**config.mk**
```make
export PLATFORM = asap7
export DESIGN_NAME = sacc_control
export DESIGN_NICKNAME = d
export VERILOG_FILES = /design/src/rtl/sacc_control.sv
export SDC_FILE = /design/constraint.sdc
export NUM_CORES = 1
export LEC_CHECK = 0
export BUFFER_PORTS_ARGS = -buffer_cell BUFx4_ASAP7_75t_R
export CORE_MARGIN = 0.75
export CORE_UTILIZATION = 40
export CORNER = TC
export DETAILED_ROUTE_END_ITERATION = 12
export PLACE_DENSITY_LB_ADDON = 0.3
export SLEW_MARGIN = 20
export SYNTH_ARGS = -nofsm -noshare
export SYNTH_HDL_FRONTEND = slang
export SYNTH_SLANG_ARGS = --single-unit
```
**constraint.sdc**
```tcl
# times in ps, capacitances in fF
create_clock -name i_CLK -period 324 [get_ports i_CLK]
set_clock_uncertainty 20 [all_clocks]
set_input_delay 32.4 -clock i_CLK [delete_from_list [all_inputs] [get_ports i_CLK]]
set_output_delay 32.4 -clock i_CLK [all_outputs]
set_load 1 [all_outputs]
```
**src/rtl/sacc_control.sv**
```systemverilog
// Multicycle fetch/decode/execute controller for the 16-bit accumulator datapath.
// Strobes are decoded from the state; FETCH/LOAD/STORE completion is qualified by MemReady.
module sacc_control #(
  parameter int OP_WIDTH  = 4,
  parameter int CNT_WIDTH = 16
) (
  input  logic                 i_CLK,
  input  logic                 i_Reset,
  input  logic [OP_WIDTH-1:0]  i_Opcode,
  input  logic                 i_Zero,
  input  logic                 i_MemReady,
  output logic                 o_IRWrite,
  output logic                 o_RegWrite,
  output logic                 o_AWrite,
  output logic                 o_AccSrc,
  output logic                 o_PCWrite,
  output logic                 o_PCSrc,
  output logic                 o_IorD,
  output logic                 o_MemRead,
  output logic                 o_MemWrite,
  output logic [1:0]           o_ALUOp,
  output logic                 o_Halted,
  output logic                 o_IllegalOp,
  output logic [CNT_WIDTH-1:0] o_InstrCount
);

  localparam logic [OP_WIDTH-1:0] OP_ADD  = OP_WIDTH'('h0);
  localparam logic [OP_WIDTH-1:0] OP_SUB  = OP_WIDTH'('h1);
  localparam logic [OP_WIDTH-1:0] OP_LDA  = OP_WIDTH'('h2);
  localparam logic [OP_WIDTH-1:0] OP_STA  = OP_WIDTH'('h3);
  localparam logic [OP_WIDTH-1:0] OP_BEQZ = OP_WIDTH'('h4);
  localparam logic [OP_WIDTH-1:0] OP_JMP  = OP_WIDTH'('h5);
  localparam logic [OP_WIDTH-1:0] OP_HALT = OP_WIDTH'('hE);
  localparam logic [OP_WIDTH-1:0] OP_SACC = OP_WIDTH'('hF);

  typedef enum logic [2:0] {
    S_FETCH, S_DECODE, S_ALU, S_LOAD, S_STORE, S_BRANCH, S_SACC, S_HALT
  } state_t;

  typedef struct packed {
    logic       ir_write;
    logic       reg_write;
    logic       a_write;
    logic       acc_src;
    logic       pc_write;
    logic       pc_src;
    logic       iord;
    logic       mem_read;
    logic       mem_write;
    logic [1:0] alu_op;
    logic       halted;
    logic       illegal;
  } ctl_t;

  state_t                 r_state;
  logic [CNT_WIDTH-1:0]   r_count;
  // Opcode is only valid in DECODE, so the execute states use these latched flavours.
  logic                   r_sub;
  logic                   r_jmp;
  logic                   w_legal;
  ctl_t                   w_ctl;

  always_comb begin
    w_legal = (i_Opcode == OP_ADD)  || (i_Opcode == OP_SUB)  ||
              (i_Opcode == OP_LDA)  || (i_Opcode == OP_STA)  ||
              (i_Opcode == OP_BEQZ) || (i_Opcode == OP_JMP)  ||
              (i_Opcode == OP_HALT) || (i_Opcode == OP_SACC);
  end

  always_ff @(posedge i_CLK or posedge i_Reset) begin
    if (i_Reset) begin
      r_state <= S_FETCH;
      r_count <= '0;
      r_sub   <= 1'b0;
      r_jmp   <= 1'b0;
    end else begin
      case (r_state)
        S_FETCH: if (i_MemReady) begin
          r_count <= r_count + CNT_WIDTH'(1);
          r_state <= S_DECODE;
        end
        S_DECODE: begin
          r_sub <= (i_Opcode == OP_SUB);
          r_jmp <= (i_Opcode == OP_JMP);
          if      (i_Opcode == OP_ADD || i_Opcode == OP_SUB)  r_state <= S_ALU;
          else if (i_Opcode == OP_LDA)                        r_state <= S_LOAD;
          else if (i_Opcode == OP_STA)                        r_state <= S_STORE;
          else if (i_Opcode == OP_BEQZ || i_Opcode == OP_JMP) r_state <= S_BRANCH;
          else if (i_Opcode == OP_SACC)                       r_state <= S_SACC;
          else if (i_Opcode == OP_HALT)                       r_state <= S_HALT;
          else                                                r_state <= S_FETCH;
        end
        S_ALU, S_BRANCH, S_SACC: r_state <= S_FETCH;
        S_LOAD, S_STORE: if (i_MemReady) r_state <= S_FETCH;
        S_HALT:  r_state <= S_HALT;
        default: r_state <= S_FETCH;
      endcase
    end
  end

  always_comb begin
    w_ctl = '0;
    case (r_state)
      S_FETCH: begin
        w_ctl.mem_read = 1'b1;
        w_ctl.ir_write = i_MemReady;
        w_ctl.pc_write = i_MemReady;
      end
      S_DECODE: w_ctl.illegal = ~w_legal;
      S_ALU: begin
        w_ctl.a_write = 1'b1;
        w_ctl.alu_op  = r_sub ? 2'b01 : 2'b00;
      end
      S_LOAD: begin
        w_ctl.mem_read = 1'b1;
        w_ctl.iord     = 1'b1;
        w_ctl.a_write  = i_MemReady;
        w_ctl.acc_src  = i_MemReady;
      end
      S_STORE: begin
        w_ctl.mem_write = 1'b1;
        w_ctl.iord      = 1'b1;
      end
      S_BRANCH: begin
        w_ctl.pc_src   = 1'b1;
        w_ctl.alu_op   = 2'b10;
        w_ctl.pc_write = r_jmp | i_Zero;
      end
      S_SACC:  w_ctl.reg_write = 1'b1;
      S_HALT:  w_ctl.halted    = 1'b1;
      default: w_ctl = '0;
    endcase
    // Reset must silence the bus immediately, before the FETCH decode re-asserts MemRead.
    if (i_Reset) w_ctl = '0;
  end

  assign o_IRWrite    = w_ctl.ir_write;
  assign o_RegWrite   = w_ctl.reg_write;
  assign o_AWrite     = w_ctl.a_write;
  assign o_AccSrc     = w_ctl.acc_src;
  assign o_PCWrite    = w_ctl.pc_write;
  assign o_PCSrc      = w_ctl.pc_src;
  assign o_IorD       = w_ctl.iord;
  assign o_MemRead    = w_ctl.mem_read;
  assign o_MemWrite   = w_ctl.mem_write;
  assign o_ALUOp      = w_ctl.alu_op;
  assign o_Halted     = w_ctl.halted;
  assign o_IllegalOp  = w_ctl.illegal;
  assign o_InstrCount = r_count;

endmodule

```
After elaboration in Yosys (flattened, before gate mapping)
Index checks and enable logic that the tools add are counted.
W data, S select, Z words.

word-level totals
  bits in registers = 21
  input port bits = 8

operators by class
  add/subtract/negate cells = 1
  eq/ne operators = 16
  muxes and demuxes = 23
  bitwise logic cells = 2
  reduce and logical (&&, ||, !) cells = 15

operators with widths
  kind                     number
  $mux W3                  8
  $add A16 B1 Y16 const B  1
  $pmux W3 S5              1
  $mux W13                 1
  $eq A3 B3 Y1 const B     4
  $mux W1                  10
  $eq A4 B2 Y1 const B     2
  $eq A4 B3 Y1 const B     2
  $eq A4 B4 Y1 const B     2
  $logic_or A1 B1 Y1       8
  $eq A3 B2 Y1 const B     2
  $eq A4 B1 Y1 const B     1
  $logic_not A4 Y1         1
  $pmux W1 S2              2
  $pmux W2 S2              1
  $reduce_and A2 Y1        2
  $reduce_or A2 Y1         2
  $eq A3 B1 Y1 const B     1
  $logic_not A3 Y1         1
  $reduce_or A3 Y1         1
  $ne A2 B1 Y1 const B     1
  $ne A2 B2 Y1 const B     1
  $not A1 Y1               1
  $or A1 B1 Y1             1

Depth between registers and ports, before layout
Gate-level depths: netlist of the first run.

  depth after elaboration = 11
  gate-level depth with buffers = 6
  mapped depth without buffers = 4

Worst setup path before layout of the first run
No wires, ideal clock.

  kind = register to register
  from = register r_count[0] (netlist: o_InstrCount[0])
  to = register r_count[11] (netlist: o_InstrCount[11])
  arrival = 257.9 ps
  required time = 279.1 ps
  setup slack = 21.2 ps
  stages on the path, launching flop included = 6
  path buffers = 1
  clock period less this slack = 302.8 ps
  cell sequence = DFFASRHQNx1 -> OR4x1 -> OR5x1 -> BUFx6f -> OR5x1 -> XNOR2x1

on the way
  cells in the longest elaborated chain, start to end = 1

RTL lines
  element                   RTL line  RTL
  start: declaration        56        logic [CNT_WIDTH-1:0] r_count;
  start signal: assignment  79        r_count <= r_count + CNT_WIDTH'(1);
  $add A16 B1 Y16           79

No other way between the ends.
A chain may end at the register's enable or synchronous reset.

Worst setup path after layout of the first run
  from = register r_state[1]
  to = output o_ALUOp[0]

on the way
  cells in the longest elaborated chain, start to end = 3
  elaborated cells between the ends (all ways) = 4
  those cells by class = eq/ne (2); mux (2)

RTL lines
  element                                              RTL line  RTL
  start: declaration                                   55        state_t r_state;
  start signal: assignment                             72        r_state <= S_FETCH;
  start signal: assignment                             80        r_state <= S_DECODE;
  start signal: assignment                             85        if (i_Opcode == OP_ADD || i_Opcode == OP_SUB) r_state <= S_ALU;
  $eq A3 B3 Y1 / $eq A3 B2 Y1 (equally long branches)  103       case (r_state)
  $pmux W2 S2 (*)                                      103
  $mux W13 (*)                                         134       if (i_Reset) w_ctl = '0;
  end: declaration                                     21        output logic [1:0] o_ALUOp,

Every way passes the cells marked *; elsewhere a longest branch is shown, timed or not.

==> results of run 1 <==
==> final cells by class <==
| type | count | area [um2] | share of cell area (%) |
|---|---|---|---|
| Tap cell | 48 | 1.40 | 5.58 |
| Multi-Input combinational cell | 80 | 8.75 | 34.9 |
| Sequential cell | 21 | 7.96 | 31.8 |
| Timing Repair Buffer | 45 | 4.43 | 17.7 |
| Clock buffer | 4 | 0.423 | 1.69 |
| Inverter | 27 | 1.18 | 4.71 |
| Tie cell | 21 | 0.919 | 3.66 |
==> metal layers <==
metal | vias up | share of wire [%]
M7 | - | 0
M6 | 0 | 0
M5 | 0 | 3.3
M4 | 22 | 7.0
M3 | 68 | 49
M2 | 704 | 40
M1 | 533 | -
==> through the flow <==
stage	power (uW)	hold WS, ps
global route	344	0.194
global placement	279	46.2
finish	329	3.77
floorplan	215	32.0
CTS	326	2.99
detailed placement	281	46.5
==> cell families after synthesis <==
kind of cell           synth area share, %
AND/OR/NAND/NOR                       23.7
buffers and inverters                 8.89
flip-flops                            43.8
XOR/XNOR                              11.9
other                                0.240
AO/OA/AOI/OAI                         11.5
==> power by group through the flow <==
stage | clock network [uW] | registers [uW] | logic [uW]
after global routing | 50.0 | 113 | 181
after CTS | 46.7 | 110 | 169
after detailed placement | 0 | 112 | 169
after floorplan | 0 | 108 | 107
final | 46.0 | 112 | 171
after global placement | 0 | 112 | 167
==> sequential cells by signal, indices dropped and copies added (netlist names) <==
register	count
o_InstrCount	16
r_state	3
r_jmp	1
r_sub	1
==> timing repair <==
| item | in CTS | in global routing |
|---|---|---|
| resized for setup | 0 | 3 |
| setup buffers | 0 | 0 |
| hold buffers | 0 | 2 |
| setup endpoints to repair | 0 | 1 |
| endpoints found under the hold margin | 0 | 2 |
==> how the worst max path moves through the flow <==
stage	to	slack (ps)	cells past startpoint
after floorplan	o_InstrCount[11]	21	5
after global placement	o_InstrCount[11]	26	4
after detailed placement	o_InstrCount[11]	23	4
after CTS	o_PCWrite	0.5	5
after global routing	o_ALUOp[0]	2	5
final	o_ALUOp[0]	16	5
==> critical path, delay by kind of cell (launching register included) <==
| family | cells | cell delay, ps |
|---|---|---|
| and+or+nand+nor | 2 | 57 |
| buffers and inverters | 3 | 73 |
| DFF | 1 | 77 |
==> cells in the mapped netlist <==
library cell / instances
INVx1: 27
DFFASRHQNx1: 21
AND3x1: 9
NOR2x1: 9
AO21x1: 8
AND2x2: 7
XNOR2x2: 7
XNOR2x1: 6
OR3x1: 5
BUFx2: 4
NAND2x1: 4
OR4x1: 4
OR5x1: 4
AO32x1: 3
OA21x2: 3
OR2x2: 3
AND4x1: 2
AO22x1: 2
AOI21x1: 2
OAI21x1: 2
BUFx6f: 1
TIEHIx1: 1
==> impl_metrics.env, run 1 <==
export IMPL_outcome="completed"
export IMPL_final_tns_setup_ps=0
export IMPL_crit_chain="BUFx3, INVx1, AND3x1, AND3x1, BUFx4"
export IMPL_timing_hold_worst_class="in2reg"
export IMPL_cts_root_to_sink_buffers=2
export IMPL_power_switching_uw=123
export IMPL_hold_path_cell_count=3
export IMPL_maxClockFrequency_mhz=3240
export IMPL_place_ws_ps=22.7
export IMPL_m4RoutedLength_um=23
export IMPL_grt_util_all_layers_pct=6.65
export IMPL_worst_skew_pair_late_latency_ps=48
export IMPL_cts_tree="done"
export IMPL_reg2reg_setup_slack_ps=21
export IMPL_arrival_time_reported_for_the_critical_path_endpoint_ps=256
export IMPL_place_hpwl_um=269
export IMPL_critPathMostFrequentCell="AND3x1"
export IMPL_final_setup_worst_slack_ps=15.7
export IMPL_cp_end_kind="output pin"
export IMPL_synth_seq_cells=21
export IMPL_globalRoutem4Util_pct=2.71
export IMPL_cap_violations=0
export IMPL_grt_pass1_vias=1329
export IMPL_floorplan_initialDensity_pct=41.9
export IMPL_max_vdd_ir_drop_mv=2.51
export IMPL_seq_area_frac_synth_pct=43.8
export IMPL_die_area_um2=68.0
export IMPL_dpl_cell_count=240
export IMPL_core_area_um2=43.4
export IMPL_utilization_pct=57.8
export IMPL_yosysUniqueCellTypes=22
export IMPL_postPlaceCellArea_um2=24.3
export IMPL_final_cells=246
export IMPL_worstRegToRegCells=4
export IMPL_slowest_delay_ps=77
export IMPL_rsz0062_at_grt="false"
export IMPL_detail_route_drc_violations=0
export IMPL_timing_critical_path_fanout_max=6
export IMPL_crit_start="r_state[1]"
export IMPL_r2r_end="o_InstrCount[11]"
export IMPL_wl_m2_um=132
export IMPL_grt_util_m2_pct=15.3
export IMPL_power_share_switching_pct=37.4
export IMPL_routed_via_count=1327
export IMPL_ant_diodes=0
export IMPL_slew_headroom_pct=76.2
export IMPL_power_share_sequential_pct=33.9
export IMPL_synthesis_area_um2=18.2
export IMPL_tritoncts_num_sinks=21
export IMPL_area_delta_synth_final_pct=37.7
export IMPL_finish_net_count=207
export IMPL_drive_above_1_share_pct=36.4
export IMPL_placement_rows=24
export IMPL_cts_root_buffer_cell="BUFx2"
export IMPL_route_final_wire_length_um=330
export IMPL_floorplan_io_pins=37
export IMPL_clock_h_tree_levels=1
export IMPL_synth_top_cells_by_area="DFFASRHQNx1, INVx1, XNOR2x2"
export IMPL_syn_avg_cell_area_um2=0.136
export IMPL_setup_worst_path_start_class="flop"
export IMPL_maximum_number_of_pins_on_one_net_before_global_route_repair=22
export IMPL_gp_congestion=0.534
export IMPL_clkSlewWorstSetupHoldPaths_ps=37
export IMPL_final_period_utilization_pct=95.2
export IMPL_die_height_um=8.24
export IMPL_layout_cells_most_common_list="BUFx4, INVx1, DFFASRHQNx1, TIEHIx1, AND3x1"
export IMPL_synthesis_instances=134
export IMPL_route_detailed_wl_per_inst_um=1.34
export IMPL_design_area_um2=25.1
export IMPL_critPathSlowestCell="DFFASRHQNx1"
export IMPL_initial_drc_count=12
export IMPL_internal_cell_power_uw=206
export IMPL_netlist_top_cell_by_area="DFFASRHQNx1"
export IMPL_numPortBuffers=36
export IMPL_grt_pass1_wl_um=579
export IMPL_min_from="i_Opcode[0]"
export IMPL_gr_total_overflow=0
export IMPL_min_delay_worst_endpoint="r_sub"
export IMPL_netlist_area_leader_share_pct=43.7
export IMPL_report_final_slew_viol_count=0
export IMPL_final_antenna_net_count=0
export IMPL_total_leakage_power_uw=0.0205
export IMPL_yosysWarningCount=1
export IMPL_crit_required_ps=272
export IMPL_filler_cell_count=229
export IMPL_period_minus_slack_ps=308
export IMPL_top_usage_layer="M2"
export IMPL_gr_usage_m3_pct=12.3
export IMPL_p_clk_share_pct=14.0
export IMPL_p_per_area_mw_per_mm2=13100
export IMPL_worst_setup_path_type="reg2out"
export IMPL_die_x_um=8.24
export IMPL_most_common_cell_after_layout_fill_and_taps_aside="BUFx4"
export IMPL_timing_final_hold_violations=0
export IMPL_tritoncts_num_buffers=3
export IMPL_tightestPinTransition_ps=76.1
export IMPL_setup_violations_final=0
export IMPL_combinationalPowerShare_pct=52.1
export IMPL_drt_vias_per_instance=5.39
export IMPL_firstDrtPassIters=2
export IMPL_r2r_start="o_InstrCount[3]"
export IMPL_m3_length_um=163
Power figures use the tool's default switching activity.
==> run 2, diff against run 1 <==
- ABC_AREA: default -> 1
==> impl_metrics.env, run 2 <==
export IMPL_outcome="completed"
export IMPL_largest_reg_flops=16
export IMPL_tritoncts_num_buffers=3
export IMPL_die_height_um=8.78
export IMPL_seq_area_frac_synth_pct=37.6
export IMPL_yosys_area_share_adder_pct=0
export IMPL_maxClockFrequency_mhz=3220
export IMPL_p_per_area_mw_per_mm2=11700
export IMPL_cap_violations=0
export IMPL_yosys_top_cells_count="INVx1, NOR2x1, DFFASRHQNx1"
export IMPL_place_hpwl_um=288
export IMPL_finish_net_count=242
export IMPL_drt_vias_per_instance=5.32
export IMPL_detail_route_drc_violations=0
export IMPL_maximum_number_of_pins_on_one_net_before_global_route_repair=22
export IMPL_syn_avg_cell_area_um2=0.128
export IMPL_most_common_cell_after_layout_fill_and_taps_aside="BUFx4"
export IMPL_cts_tree="done"
export IMPL_synth_seq_cells=21
export IMPL_tightestPinTransition_ps=62.5
export IMPL_postPlaceCellArea_um2=27.3
export IMPL_layout_cells_most_common_list="BUFx4, INVx1, NOR2x1, DFFASRHQNx1, TIEHIx1"
export IMPL_yosysUniqueCellTypes=28
export IMPL_synthFlopType="DFFASRHQNx1"
export IMPL_reg2reg_setup_slack_ps=47
export IMPL_floorplan_initialDensity_pct=41.7
export IMPL_core_area_um2=50.8
export IMPL_drive_above_1_share_pct=37.8
export IMPL_p_total_uw=330
export IMPL_grt_pass1_vias=1462
export IMPL_max_vdd_ir_drop_mv=3.33
export IMPL_timing_hold_worst_class="in2async"
export IMPL_filler_cell_count=286
export IMPL_worst_skew_pair_late_latency_ps=47
export IMPL_routed_via_count=1516
export IMPL_yosys_area_share_xor_xnor_pct=8.39
export IMPL_m4RoutedLength_um=30
export IMPL_ant_diodes=0
export IMPL_die_x_um=8.78
export IMPL_yosysWarningCount=1
export IMPL_setup_worst_path_start_class="flop"
export IMPL_final_period_utilization_pct=95.8
export IMPL_placement_rows=26
export IMPL_synthesis_area_um2=21.2
export IMPL_synthMostInstantiatedCell="INVx1"
export IMPL_timing_final_hold_violations=0
export IMPL_grt_util_all_layers_pct=6.15
export IMPL_worstRegToRegCells=7
export IMPL_total_leakage_power_uw=0.0238
export IMPL_grt_pass1_wl_um=619
export IMPL_arrival_time_reported_for_the_critical_path_endpoint_ps=258
export IMPL_route_detailed_wl_per_inst_um=1.26
export IMPL_die_area_um2=77.1
export IMPL_area_delta_synth_final_pct=33.6
export IMPL_cts_root_to_sink_buffers=2
export IMPL_synthSimpleGateAreaFrac_pct=36.3
export IMPL_clock_h_tree_levels=1
export IMPL_report_final_slew_viol_count=0
export IMPL_route_final_wire_length_um=359
export IMPL_period_minus_slack_ps=310
export IMPL_r2r_start="r_state[2]"
export IMPL_firstDrtPassIters=2
export IMPL_final_antenna_net_count=0
export IMPL_wl_m2_um=141
export IMPL_synth_compound_area_share_pct=9.63
export IMPL_synth_top_cells_by_area="DFFASRHQNx1, NOR2x1, XOR2x2"
export IMPL_design_area_um2=28.3
export IMPL_tritoncts_num_sinks=21
export IMPL_m3_length_um=171
export IMPL_r2r_end="o_InstrCount[8]"
export IMPL_gr_total_overflow=0
export IMPL_timing_critical_path_fanout_max=7
export IMPL_clkSlewWorstSetupHoldPaths_ps=36
export IMPL_largest_family_of_logic_cells_by_synthesized_area="simple AND/OR/NAND/NOR gates"
export IMPL_worst_setup_path_type="reg2out"
export IMPL_setup_violations_final=0
export IMPL_floorplan_io_pins=37
export IMPL_slew_headroom_pct=80.5
export IMPL_initial_drc_count=11
export IMPL_netlist_area_leader_share_pct=37.6
export IMPL_final_setup_worst_slack_ps=13.6
export IMPL_synthesis_instances=165
export IMPL_gp_congestion=0.494
export IMPL_place_ws_ps=49.5
export IMPL_crit_required_ps=272
export IMPL_numPortBuffers=36
export IMPL_netlist_top_cell_by_area="DFFASRHQNx1"
export IMPL_cts_root_buffer_cell="BUFx2"
export IMPL_async_reset_ff_share_pct=100
export IMPL_cp_end_kind="output pin"
export IMPL_final_tns_setup_ps=0
## run 2: cell type report
type	instances	area, um2	share of cell area (%)
sequential	21	7.96	28.1
inverter	32	1.52	5.36
clock buffer	4	0.292	1.03
tap	52	1.52	5.36
tie	21	0.919	3.24
multi-input combinational	109	11.5	40.7
timing repair buffer	46	4.59	16.2
## run 2: per-layer routing
layer | track usage, % | part of all wire [%]
M3 | 11.7 | 48
M5 | 2.54 | 4.5
M7 | 0 | 0
M2 | 13.8 | 39
M4 | 2.09 | 8.4
M6 | 0 | 0
## run 2: worst max-delay path by stage
stage,start,endpoint,depth (start not counted)
detailed placement,r_state[2],o_PCWrite,6
global placement,r_state[2],o_PCWrite,6
floorplan,r_state[0],o_InstrCount[5],5
CTS,r_state[1],o_PCWrite,6
finish,r_state[0],o_IorD,5
global route,r_state[1],o_PCWrite,6
## run 2: through the flow
step	hold slack, ps	utilization, %	cells
floorplan	33.2	-	185
global placement	43.3	53.6	273
detailed placement	45.3	53.6	273
CTS	0.785	54.6	279
global route	1.44	55.7	285
finish	2.13	55.7	285
## run 2: worst max-delay path: stages, from the launching register on
cell,delay (ps)
DFFASRHQNx1,74
BUFx3,31
NOR2x1,30
AND2x2,33
AO21x1,19
BUFx4,23
## run 2: timing repair
item                                    CTS  global route
hold endpoints to repair                  0             1
hold buffers                              0             1
pin swaps                                 0             2
gates resized for setup                   0             2
endpoints found under the setup margin    1             1
setup buffers                             2             5
## run 2: power breakdown
part           switching [uW]  leakage (uW)  total (uW)  internal [uW]
combinational            91.1        0.0200         186           95.2
clock                    23.2      0.000273        35.8           12.6
sequential               18.4       0.00352         108           89.5
## run 2: logic make-up (layout without fill, tap and decap cells)
family | Yosys count | in the layout
other | 1 | 21
and+or+nand+nor | 79 | 79
DFF | 21 | 21
AOI/OAI and AO/OA | 19 | 19
buffers and inverters | 34 | 82
xor gates and xnor gates | 11 | 11
